File: src/rtl/btn_tx_scheduler.sv
// Round-robin scheduler that turns button pulses into bytes on a shared UART transmitter.
// Optional build macro BTN_TX_CRLF_EN: every granted byte is followed by 8'h0D and 8'h0A.
module btn_tx_scheduler #(
  parameter int          N_BTN       = 4,
  parameter logic [7:0]  CHAR_BASE   = 8'h41,
  parameter int          ACK_TIMEOUT = 1000
) (
  input  logic              clk,
  input  logic              rst_n,
  input  logic [N_BTN-1:0]  btn_pulse,
  input  logic              tx_busy,
  output logic              tx_start,
  output logic [7:0]        tx_data,
  output logic [N_BTN-1:0]  pending,
  output logic [7:0]        drop_cnt,
  output logic              ack_err,
  output logic [1:0]        dbg_state
);

  localparam int PW = (N_BTN > 1) ? $clog2(N_BTN) : 1;
  localparam int CW = (ACK_TIMEOUT > 2) ? $clog2(ACK_TIMEOUT) : 1;

  typedef enum logic [1:0] {IDLE, START, WAIT_ACK, WAIT_DONE} state_t;

  // Transmitter handshake: tx_start is a one-cycle strobe with tx_data valid in the
  // same cycle; the transmitter acknowledges by raising tx_busy and releases the
  // channel by dropping it once the stop bit has gone out.
  state_t          state, state_nxt;
  logic [PW-1:0]   ptr;
  logic [PW-1:0]   ptr_inc;
  logic [CW-1:0]   to_cnt;
  logic            at_limit;
  logic            timeout_hit;
  logic            grant_valid;
  logic            do_grant;
  logic [PW-1:0]   grant_idx;
  logic [N_BTN-1:0] grant_mask;
  logic [PW:0]     cand;
  logic [N_BTN-1:0] pend_nxt;
  logic [N_BTN-1:0] drop_bits;
  logic [3:0]      drop_inc;
  logic [8:0]      drop_sum;
  logic [7:0]      drop_nxt;
`ifdef BTN_TX_CRLF_EN
  logic [1:0]      phase;
  logic            seq_next;
`endif

  assign tx_start  = (state == START);
  assign dbg_state = state;
  assign at_limit  = (to_cnt == CW'(ACK_TIMEOUT - 1));

  // Search from ptr upward, wrapping, for the first pending requester.
  always_comb begin
    grant_valid = 1'b0;
    grant_idx   = '0;
    cand        = '0;
    for (int k = 0; k < N_BTN; k++) begin
      cand = {1'b0, ptr} + (PW+1)'(k);
      if (cand >= (PW+1)'(N_BTN)) cand = cand - (PW+1)'(N_BTN);
      if (!grant_valid && pending[cand[PW-1:0]]) begin
        grant_valid = 1'b1;
        grant_idx   = cand[PW-1:0];
      end
    end
  end

  assign do_grant = (state == IDLE) && grant_valid;
  assign ptr_inc  = (grant_idx == PW'(N_BTN - 1)) ? '0 : grant_idx + PW'(1);

  // A pulse landing on its own grant cycle re-arms the bit and is not a drop.
  always_comb begin
    grant_mask = '0;
    if (do_grant) grant_mask[grant_idx] = 1'b1;
    pend_nxt  = (pending & ~grant_mask) | btn_pulse;
    drop_bits = btn_pulse & pending & ~grant_mask;
    drop_inc  = '0;
    for (int i = 0; i < N_BTN; i++) drop_inc = drop_inc + {3'b000, drop_bits[i]};
    drop_sum = {1'b0, drop_cnt} + {5'b00000, drop_inc};
    drop_nxt = drop_sum[8] ? 8'hFF : drop_sum[7:0];
  end

  always_comb begin
    state_nxt   = state;
    timeout_hit = 1'b0;
`ifdef BTN_TX_CRLF_EN
    seq_next    = 1'b0;
`endif
    case (state)
      IDLE:      if (grant_valid) state_nxt = START;
      START:     state_nxt = WAIT_ACK;
      WAIT_ACK: begin
        if (tx_busy) begin
          state_nxt = WAIT_DONE;
        end else if (at_limit) begin
          timeout_hit = 1'b1;
          state_nxt   = IDLE;
        end
      end
      WAIT_DONE: begin
        if (!tx_busy) begin
`ifdef BTN_TX_CRLF_EN
          if (phase != 2'd2) begin
            seq_next  = 1'b1;
            state_nxt = START;
          end else begin
            state_nxt = IDLE;
          end
`else
          state_nxt = IDLE;
`endif
        end
      end
      default:   state_nxt = IDLE;
    endcase
  end

  always_ff @(posedge clk or negedge rst_n) begin
    if (!rst_n) begin
      state    <= IDLE;
      pending  <= '0;
      drop_cnt <= '0;
      ack_err  <= 1'b0;
      tx_data  <= '0;
      ptr      <= '0;
      to_cnt   <= '0;
`ifdef BTN_TX_CRLF_EN
      phase    <= '0;
`endif
    end else begin
      state    <= state_nxt;
      pending  <= pend_nxt;
      drop_cnt <= drop_nxt;
      if (do_grant) begin
        tx_data <= CHAR_BASE + 8'(grant_idx);
        ptr     <= ptr_inc;
`ifdef BTN_TX_CRLF_EN
        phase   <= '0;
`endif
      end
      if (state == START) begin
        to_cnt <= '0;
      end else if (state == WAIT_ACK && !tx_busy && !at_limit) begin
        to_cnt <= to_cnt + CW'(1);
      end
      if (timeout_hit) ack_err <= 1'b1;
`ifdef BTN_TX_CRLF_EN
      // Trailer bytes follow the granted byte; a timeout drops back to IDLE instead.
      if (seq_next) begin
        phase   <= phase + 2'd1;
        tx_data <= (phase == 2'd0) ? 8'h0D : 8'h0A;
      end
`endif
    end
  end

endmodule

File: config.mk
export PLATFORM = ihp-sg13g2
export DESIGN_NAME = btn_tx_scheduler
export DESIGN_NICKNAME = d
export VERILOG_FILES = /design/src/rtl/btn_tx_scheduler.sv
export SDC_FILE = /design/constraint.sdc
export NUM_CORES = 1
export LEC_CHECK = 0
export ABC_AREA = 1
export BUFFER_PORTS_ARGS = -buffer_cell sg13g2_buf_2
export CAP_MARGIN = 20
export CORE_MARGIN = 24
export CORE_UTILIZATION = 57
export CTS_BUF_LIST = sg13g2_buf_8
export DETAILED_ROUTE_END_ITERATION = 8
export GPL_TIMING_DRIVEN = 1
export PLACE_DENSITY_LB_ADDON = 0.05
export SLEW_MARGIN = 20
export SYNTH_ARGS = -nofsm -noshare
export SYNTH_HDL_FRONTEND = slang
export SYNTH_SLANG_ARGS = --single-unit
File: constraint.sdc
create_clock -name clk -period 2.1 [get_ports clk]
set_input_delay 0.42 -clock clk [delete_from_list [all_inputs] [get_ports clk]]
set_output_delay 0.42 -clock clk [all_outputs]
set_load 0.01 [all_outputs]
Yosys cells after proc, flatten, opt, wreduce, memory -nomap -nowiden
Index checks and enable logic that the tools add are counted.
- bits in registers: 35
- latch bits: 0
- bits in writable memories: 0
- memory bits (read-only): 0
- word-level logic and storage cells: 94
- memories kept: 0
- $add $sub $neg: 14
- multipliers: 0
- divide/modulo/power cells: 0
- order comparisons: 10
- equal/unequal tests: 8
- shift operators: 0
- mux-type cells: 35
- bitwise logic cells: 5
- reduce and logical (&&, ||, !) cells: 15
- operators with widths (operator ; number):
    two-way mux 2 bit ; 13
    two-way mux 10 bit ; 2
    less-than comparator 2 x 3 -> 1 bit, second input constant ; 5
    bitwise AND 4 bit ; 3
    two-way mux 1 bit ; 12
    adder 10 x 1 -> 10 bit, second input constant ; 1
    == test 10 bit, second input constant ; 1
    adder 8 x 4 -> 9 bit ; 1
    >= comparator 3 bit, second input constant ; 3
    adder 7 x 2 -> 8 bit, first input constant ; 1
    binary-select mux 1 bit (select 2 bit) ; 4
    two-way mux 8 bit ; 1
    case mux 2 bit (4 select lines) ; 1
    subtractor 2 x 1 -> 2 bit, second input constant ; 4
    logical AND 1 bit ; 7
    adder 2 x 2 -> 3 bit, second input constant ; 2
    == test 2 bit, second input constant ; 3
    logical NOT 1 bit ; 5
    adder 3 x 1 -> 4 bit ; 1
    two-way mux 4 bit ; 1
    inequality test 2 bit, second input constant ; 2
    inverter 4 bit ; 1
    OR 4 bit ; 1
    adder 2 x 1 -> 3 bit ; 1
    11 further kinds ; 11

Longest topological paths before layout
Gate-level depths: netlist of the first run.
- word-level depth: 26
- gate-level depth with buffers: 23
- depth with buffers taken out: 22

Least setup slack after synthesis of the first run
No wires, ideal clock.
- path kind: register -> register
- start: register ptr[0]
- end: register drop_cnt[0]
- library setup time: 126 ps
- data arrival time: 1776 ps
- path slack: 197 ps
- cell stages (with the launch flop): 21
- buffers on the path: 1
- clock period less this slack: 1903 ps
- path through: dfrbpq_1 buf_16 nand2_1 nand2_2 inv_2 nor2_2 nor2_1 nor2_2 nand2_1 nor2_1 nor2_2 nand2_2 nand3_1 inv_2 a21oi_2 xnor2_1 nor2b_2 nor2b_2 nor4_2 nand4_1 nand2_1
- word-level cells in the longest chain between the ends: 26
- elaborated cells between the ends (all ways): 51
- RTL lines (element ; RTL line ; text):
    from (decl) ; 29 ; logic [PW-1:0] ptr;
    from (signal assigned) ; 136 ; ptr <= ptr_inc;
    parallel branches: the longest is 18 deep, another holds adder 2 x 1 -> 3 bit ; n/a ;
    two-way mux 4 bit (*) ; 74 ; if (do_grant) grant_mask[grant_idx] = 1'b1;
    inverter 4 bit (*) ; 76 ; drop_bits = btn_pulse & pending & ~grant_mask;
    bitwise AND 4 bit (*) ; 76 ;
    adder 1 x 1 -> 2 bit ; 78 ; for (int i = 0; i < N_BTN; i++) drop_inc = drop_inc + {3'b000, drop_bits[i]};
    adder 2 x 1 -> 3 bit ; 78 ;
    adder 3 x 1 -> 4 bit (*) ; 78 ;
    adder 8 x 4 -> 9 bit (*) ; 79 ; drop_sum = {1'b0, drop_cnt} + {5'b00000, drop_inc};
    two-way mux 8 bit (*) ; 80 ; drop_nxt = drop_sum[8] ? 8'hFF : drop_sum[7:0];
    named net drop_nxt[0] ; 43 ; logic [7:0] drop_nxt;
    to (signal assigned) ; 133 ; drop_cnt <= drop_nxt;
    to (decl) ; 15 ; output logic [7:0] drop_cnt,
Mark *: on every way through the listed nets, which the timed path passes. The select of a mux whose other input is x is not followed.
A chain may end at the register's enable or synchronous reset.

Worst setup path in the final report of the first run
- start: register ptr[0]
- end: register drop_cnt[3]
The elaborated chain is that of the path after synthesis.

==> results of run 1 <==
## timing repair
action	4_1_cts	5_1_grt
setup buffers	1	12
pin swaps	1	11
endpoints found under the setup margin	7	8
gates resized for setup	1	9
## cells by family after synthesis
family	after synthesis	synth area share [%]
flops	29	47.0
other cells	1	0.240
buf+inv	34	8.41
compound gates	13	5.05
xor+xnor	8	3.84
simple gates	118	35.4
## path summary, 6_finish.rpt
check / start / depth (start not counted) / to
max in group asynchronous: rst_n / 2 / ack_err$_DFFE_PN0P_
min in group asynchronous: rst_n / 1 / to_cnt[9]$_DFFE_PN0P_
hold reg to reg: ack_err$_DFFE_PN0P_ / 1 / ack_err$_DFFE_PN0P_
hold / removal: ack_err$_DFFE_PN0P_ / 1 / ack_err$_DFFE_PN0P_
setup / recovery: ptr[0]$_DFFE_PN0P_ / 20 / drop_cnt[3]$_DFF_PN0_
setup reg to reg: ptr[0]$_DFFE_PN0P_ / 20 / drop_cnt[3]$_DFF_PN0_
## state kept, by name, summed over array words and instances, names as in the netlist
name       flops
drop_cnt       8
ack_err        1
dbg_state      2
ptr            1
to_cnt        10
pending        4
tx_data        3
## through the flow
step	hold slack [ps]	total power, uW	util (%)	setup WS (ps)
4_1_cts	290	2470	70.5	58.0
6_report	282	2590	73.1	56.7
2_1_floorplan	271	1750	-	197
3_5_place_dp	282	1970	65.6	-83.4
3_3_place_gp	274	1930	65.6	3.58
5_1_grt	303	2750	73.1	-131
## metal layers
metal	share of wire (%)	track usage (%)	wire, um	up-vias
Metal1	-	-	-	759
Metal5	0	0	0	-
Metal3	47	8.77	2590	16
Metal4	1.0	0	57	0
Metal2	52	14.1	2880	652
## final cells by class
| type | instances | area [um2] | share of cell area, % |
|---|---|---|---|
| Sequential cell | 29 | 1420 | 39.5 |
| Multi-Input combinational cell | 139 | 1380 | 38.2 |
| Timing Repair Buffer | 44 | 374 | 10.4 |
| Clock buffer | 9 | 212 | 5.89 |
| Inverter | 28 | 172 | 4.78 |
| Tie cell | 4 | 29.0 | 0.805 |
| Clock inverter | 3 | 16.3 | 0.453 |
## critical path, delay by kind of cell (launching register included)
kind | cells | cell delay, ps
compound gates | 1 | 80
xor+xnor | 1 | 110
buf+inv | 3 | 230
flops | 1 | 260
simple gates | 15 | 1240
## synth_stat cells, drive strengths merged
cell | count | area (um2)
xor2 | 2 | 29.0
nand3 | 9 | 81.6
nor3 | 16 | 152
and3 | 1 | 12.7
buf | 6 | 81.6
a21o | 2 | 25.4
a21oi | 6 | 76.2
nand2 | 47 | 403
nand2b | 7 | 68.9
nor2 | 25 | 207
tielo | 1 | 7.26
xnor2 | 6 | 87.1
dfrbpq | 29 | 1420
inv | 28 | 172
o21ai | 4 | 36.3
nor4 | 1 | 21.8
nand4 | 4 | 43.5
nor2b | 8 | 79.8
a221oi | 1 | 14.5
## where the power goes
| part | switching, uW | internal, uW |
|---|---|---|
| Sequential | 102 | 948 |
| Combinational | 596 | 452 |
| Clock | 171 | 318 |
## cell usage in the layout, fill, tap and decap left out, types with 4 or more instances in the layout
cell type	netlist	layout
nor2b_1	6	6
nand2_1	30	27
buf_8	0	9
nand4_1	4	4
nand2_2	17	20
buf_1	5	17
nor3_1	15	12
a21oi_2	4	4
nor2_2	7	9
nand2b_1	6	6
nand3_1	9	9
inv_1	23	26
nor2_1	18	16
tielo	1	4
dfrbpq_1	29	27
xnor2_1	6	6
nor3_2	1	4
o21ai_1	4	4
buf_2	0	26
inv_2	4	4
==> qor.yml, run 1 <==
sta:
  slew_headroom_pct: 90.5
  min_period_ps: 2040
  drv_fanout: 0
  fin_tns_setup_ps: 0
  tightestPinTransition_ps: 237
  finalSetupViolCount: 0
  skew_ps: 3.26
  slew_violations: 0
  final.period_utilization_pct: 97.3
  fmax_mhz: 489
  hold_violations: 0
  rsz0062_at_grt: "yes"
die:
  pin_count: 31
  chipHeight_um: 121
  core-area_um2: 4930
  rows: 18
  die_w_um: 121
  tap_cells: 0
  floorplan.initialDensity_pct: 61.3
  die_area_um2: 14600
global_route:
  antenna_found_initial: 0
  grt_overflow_total: 0
  grt_pass1_vias: 1433
  grt_pass1_wl_um: 8800
  grt_usage_pct: 5.56
  grt_max_degree: 9
placement:
  dp_cells: 231
  numPortBuffers: 26
  dp_hpwl_um: 4240
  placed_area_um2: 3230
  place_congestion: 0.500
pwr:
  ir_drop_uv: 8320
  power_density_nw_per_um2: 717
  p_leak_uw: 0.109
synth:
  synthCells: 203
  synth_warnings: 1
  ys_types: 28
  synth_area_per_cell_um2: 14.9
  synth_area_um2: 3020
  synth-seq-cells: 29
  yosysSeqAreaShare_pct: 47.0
final_layout:
  area_growth_pct: 19.4
  design_area_um2: 3610
  drive_above_1_share_pct: 32.8
  diodes: 0
  fill_cells: 223
  final_cells: 256
  finalNetCount: 262
cts:
  clk_pin_slew_ps: 30
  cts_hold_buf: 0
  clock_path_buffers: 2
  cts-htree-levels: 3
  insertion_delay_ps: 170
  clockRootBuffer: "buf_8"
  cts_sinks: 29
  cts_tree: "built"
  cts_inserted_buffers: 9
setup_path:
  ff2ff_setup_slack_ps: 60
  crit_top_cell: "nor2_2"
  end_kind: "register"
  crit_chain: "nand2_1 -> nand2_2 -> inv_2 -> nor2_2 -> nor2_1 -> nor2_2 -> nand2_1 -> nor2_2 -> nor2_2 -> nand2_2 -> nand3_1 -> inv_2 -> a21oi_2 -> xnor2_1 -> nor2b_2 -> nor2b_2 -> nor4_2 -> nand4_1 -> buf_4 -> nand2_1"
  cp_max_fo: 8
  max_stage_delay_ps: 260
  cp_slowest_cell: "dfrbpq_2"
  critPathLaunchType: "register"
  arrival_ps: 2090
  critPathKind: "register to register"
  worstPathRequired_ps: 2150
run:
  max-cap-violations: 0
detailed_routing:
  via_count: 1427
  wl_per_cell_um: 21.6
  dr.pass1.iters: 4
  route.detailed.drc: 0
  drtAntennaViolNets: 0
  viasPerCell: 5.57
  first_iter_violations: 65
  routed_wl_um: 5530
hold_path:
  min_path_type: "register to register"
run_status:
  status: "completed"
Power figures use the tool's default switching activity.
==> inputs of run 2 (changes only) <==
- REMOVE_ABC_BUFFERS: default -> 1
==> qor.yml, run 2 (synthesis results as in run 1) <==
global_route:
  grt_usage_pct: 5.33  # -0.23 points
  grt_pass1_wl_um: 8520  # -3.1%
  grt_max_degree: 9  # unchanged
  grt_pass1_vias: 1431  # -0.14%
  antenna_found_initial: 0  # unchanged
  grt_overflow_total: 0  # unchanged
hold_path:
  min_path_type: "register to register"
  min_from: "tx_data[6]$_DFFE_PN0P_"
pwr:
  p_leak_uw: 0.105  # -2.9%
  power_density_nw_per_um2: 715  # -0.25%
  power.total_uw: 2570  # -0.45%
  ir_drop_uv: 5110  # -39%
sta:
  final.period_utilization_pct: 99.3  # +2.0 points
  skew_ps: 4.06  # +0.799 ps
  tightestPinTransition_ps: 230  # -6.98 ps
  slew_violations: 0  # unchanged
  worst_slack_ps: 14.1  # -42.6 ps
  fmax_mhz: 479  # -2.0%
  min_period_ps: 2090  # +42.6 ps
  hold_violations: 0  # unchanged
  finalSetupViolCount: 0  # unchanged
  slew_headroom_pct: 90.8  # +0.28 points
  rsz0062_at_grt: "yes"
  drv_fanout: 0  # unchanged
die:
  tap_cells: 0  # unchanged
  pin_count: 31  # unchanged
  die_w_um: 121  # unchanged
  floorplan.initialDensity_pct: 61.3  # unchanged
  rows: 18  # unchanged
  chipHeight_um: 121  # unchanged
  die_area_um2: 14600  # unchanged
  core-area_um2: 4930  # unchanged
cts:
  clock_path_buffers: 2  # unchanged
  cts_sinks: 29  # unchanged
  cts_tree: "built"
  clockRootBuffer: "buf_8"
  clk_pin_slew_ps: 20  # about the same
  insertion_delay_ps: 160  # about the same
  cts_inserted_buffers: 9  # unchanged
  cts_hold_buf: 0  # unchanged
  cts-htree-levels: 3  # unchanged
placement:
  placed_area_um2: 3240  # +0.22%
  dp_cells: 231  # unchanged
  place_congestion: 0.484  # -3.2%
  dp_hpwl_um: 4360  # +2.8%
  post-place-ws_ps: -55.8  # +27.7 ps
  numPortBuffers: 26  # unchanged
final_layout:
  top_register: "to_cnt"
  layout_common_cells: "dfrbpq_1 (28), inv_1 (26), buf_2 (26), nand2_2 (24), nand2_1 (23)"
  area_growth_pct: 19.2
  diodes: 0  # unchanged
  final_cells: 251  # -2.0%
  final_common_cell: "dfrbpq_1"
  fin_util_pct: 73.0  # -0.15 points
  fill_cells: 242  # +8.5%
  largest_reg_flops: 10  # unchanged
  drive_above_1_share_pct: 35.1  # +2.2 points
  design_area_um2: 3600  # -0.20%
  top_regs: "to_cnt (10), drop_cnt (8), pending (4)"
  finalNetCount: 257  # -1.9%
detailed_routing:
  route.detailed.drc: 0  # unchanged
  routed_wl_um: 5570  # +0.67%
  wirelength_metal2_um: 3040  # +5.5%
  wl_metal3_um: 2370  # -8.5%
  drtAntennaViolNets: 0  # unchanged
  viasPerCell: 5.75  # +3.1%
  dr.pass1.iters: 4  # unchanged
  routed.top_layer: "Metal4"
  metal4_wirelength_um: 157  # +180%
  first_iter_violations: 85  # +31%
  wl_per_cell_um: 22.2  # +2.7%
  via_count: 1443  # +1.1%
setup_path:
  critPathLaunchType: "register"
  cp_max_fo: 8  # unchanged
  r2r_start: "ptr[0]$_DFFE_PN0P_"
  cp_slowest_cell: "nand3_1"
  arrival_ps: 2130  # +40 ps
  max_stage_delay_ps: 190  # -70 ps
  crit_chain: "buf_8 -> nand2_1 -> nand2_2 -> nor2_2 -> inv_2 -> nor2_2 -> nand2_1 -> nand3_1 -> nand2_2 -> nand2_2 -> nand4_1 -> nand2_1 -> nand2_2 -> nand3_1 -> a21oi_2 -> nor2b_2 -> nor2b_2 -> nor3_2 -> nand3_1 -> nand2_1 -> nor2b_2"
  worstPathRequired_ps: 2150  # about the same
  end_kind: "register"
  critPathKind: "register to register"
  critPathLaunch: "ptr[0]$_DFFE_PN0P_"
run_status:
  status: "completed"
run:
  max-cap-violations: 0  # unchanged
run 2: changes by cell type in the layout (fill, tap and decap cells not counted):
| cell | previous run | this run |
|---|---|---|
| buf_1 | 17 | 11 |
| buf_8 | 9 | 10 |
| dfrbpq_1 | 27 | 28 |
| dfrbpq_2 | 2 | 1 |
| nand2_1 | 27 | 23 |
| nand2_2 | 20 | 24 |
| nor2_1 | 16 | 17 |
| nor2_2 | 9 | 8 |
| nor2b_1 | 6 | 5 |
| nor2b_2 | 2 | 3 |
run 2: repair_timing:
action,CTS,global route
endpoints found under the hold margin,0,0
resized for setup,0,14
pin swaps,1,7
setup buffers,1,7
endpoints found under the setup margin,6,8
run 2: final timing paths:
kind                            slack [ps]  depth (start not counted)                endpoint
worst max-delay path                    10                         21   drop_cnt[6]$_DFF_PN0_
worst min-delay path                   280                          1  tx_data[6]$_DFFE_PN0P_
worst max register to register          10                         21   drop_cnt[6]$_DFF_PN0_
worst min register to register         280                          1  tx_data[6]$_DFFE_PN0P_
max in group asynchronous             1300                          2   to_cnt[8]$_DFFE_PN0P_
min in group asynchronous              490                          1   to_cnt[4]$_DFFE_PN0P_
run 2: stage by stage:
| step | hold WS (ps) | TNS [ps] |
|---|---|---|
| 3_5_place_dp | 278 | -220 |
| 2_1_floorplan | 271 | 0 |
| 3_3_place_gp | 273 | 0 |
| 4_1_cts | 287 | 0 |
| 5_1_grt | 298 | -1050 |
| 6_report | 284 | 0 |
run 2: cell type report:
type	instances	area, um2	share of cell area [%]
flip-flops and latches	29	1420	39.5
tie cells	4	29.0	0.806
clock buffers	9	212	5.90
clock inverters	3	16.3	0.454
inverters	28	172	4.79
repair buffers	39	354	9.83
multi-input cells	139	1390	38.7
run 2: power by group:
part / switching [uW] / internal (uW)
logic: 614 / 454
registers: 85.9 / 946
clock network: 158 / 318
total: 857 / 1720
run 2: critical path, delay by kind of cell (launching register included):
| family | cells | cell delay (ps) |
|---|---|---|
| AOI/OAI and AO/OA | 1 | 80 |
| DFF | 1 | 180 |
| and+or+nand+nor | 18 | 1560 |
| buffers and inverters | 2 | 140 |
run 2: metal layers:
| metal | GRT usage (%) | up-vias |
|---|---|---|
| Metal5 | 0 | - |
| Metal4 | 0.0653 | 0 |
| Metal3 | 8.17 | 32 |
| Metal2 | 13.8 | 657 |
| Metal1 | - | 754 |
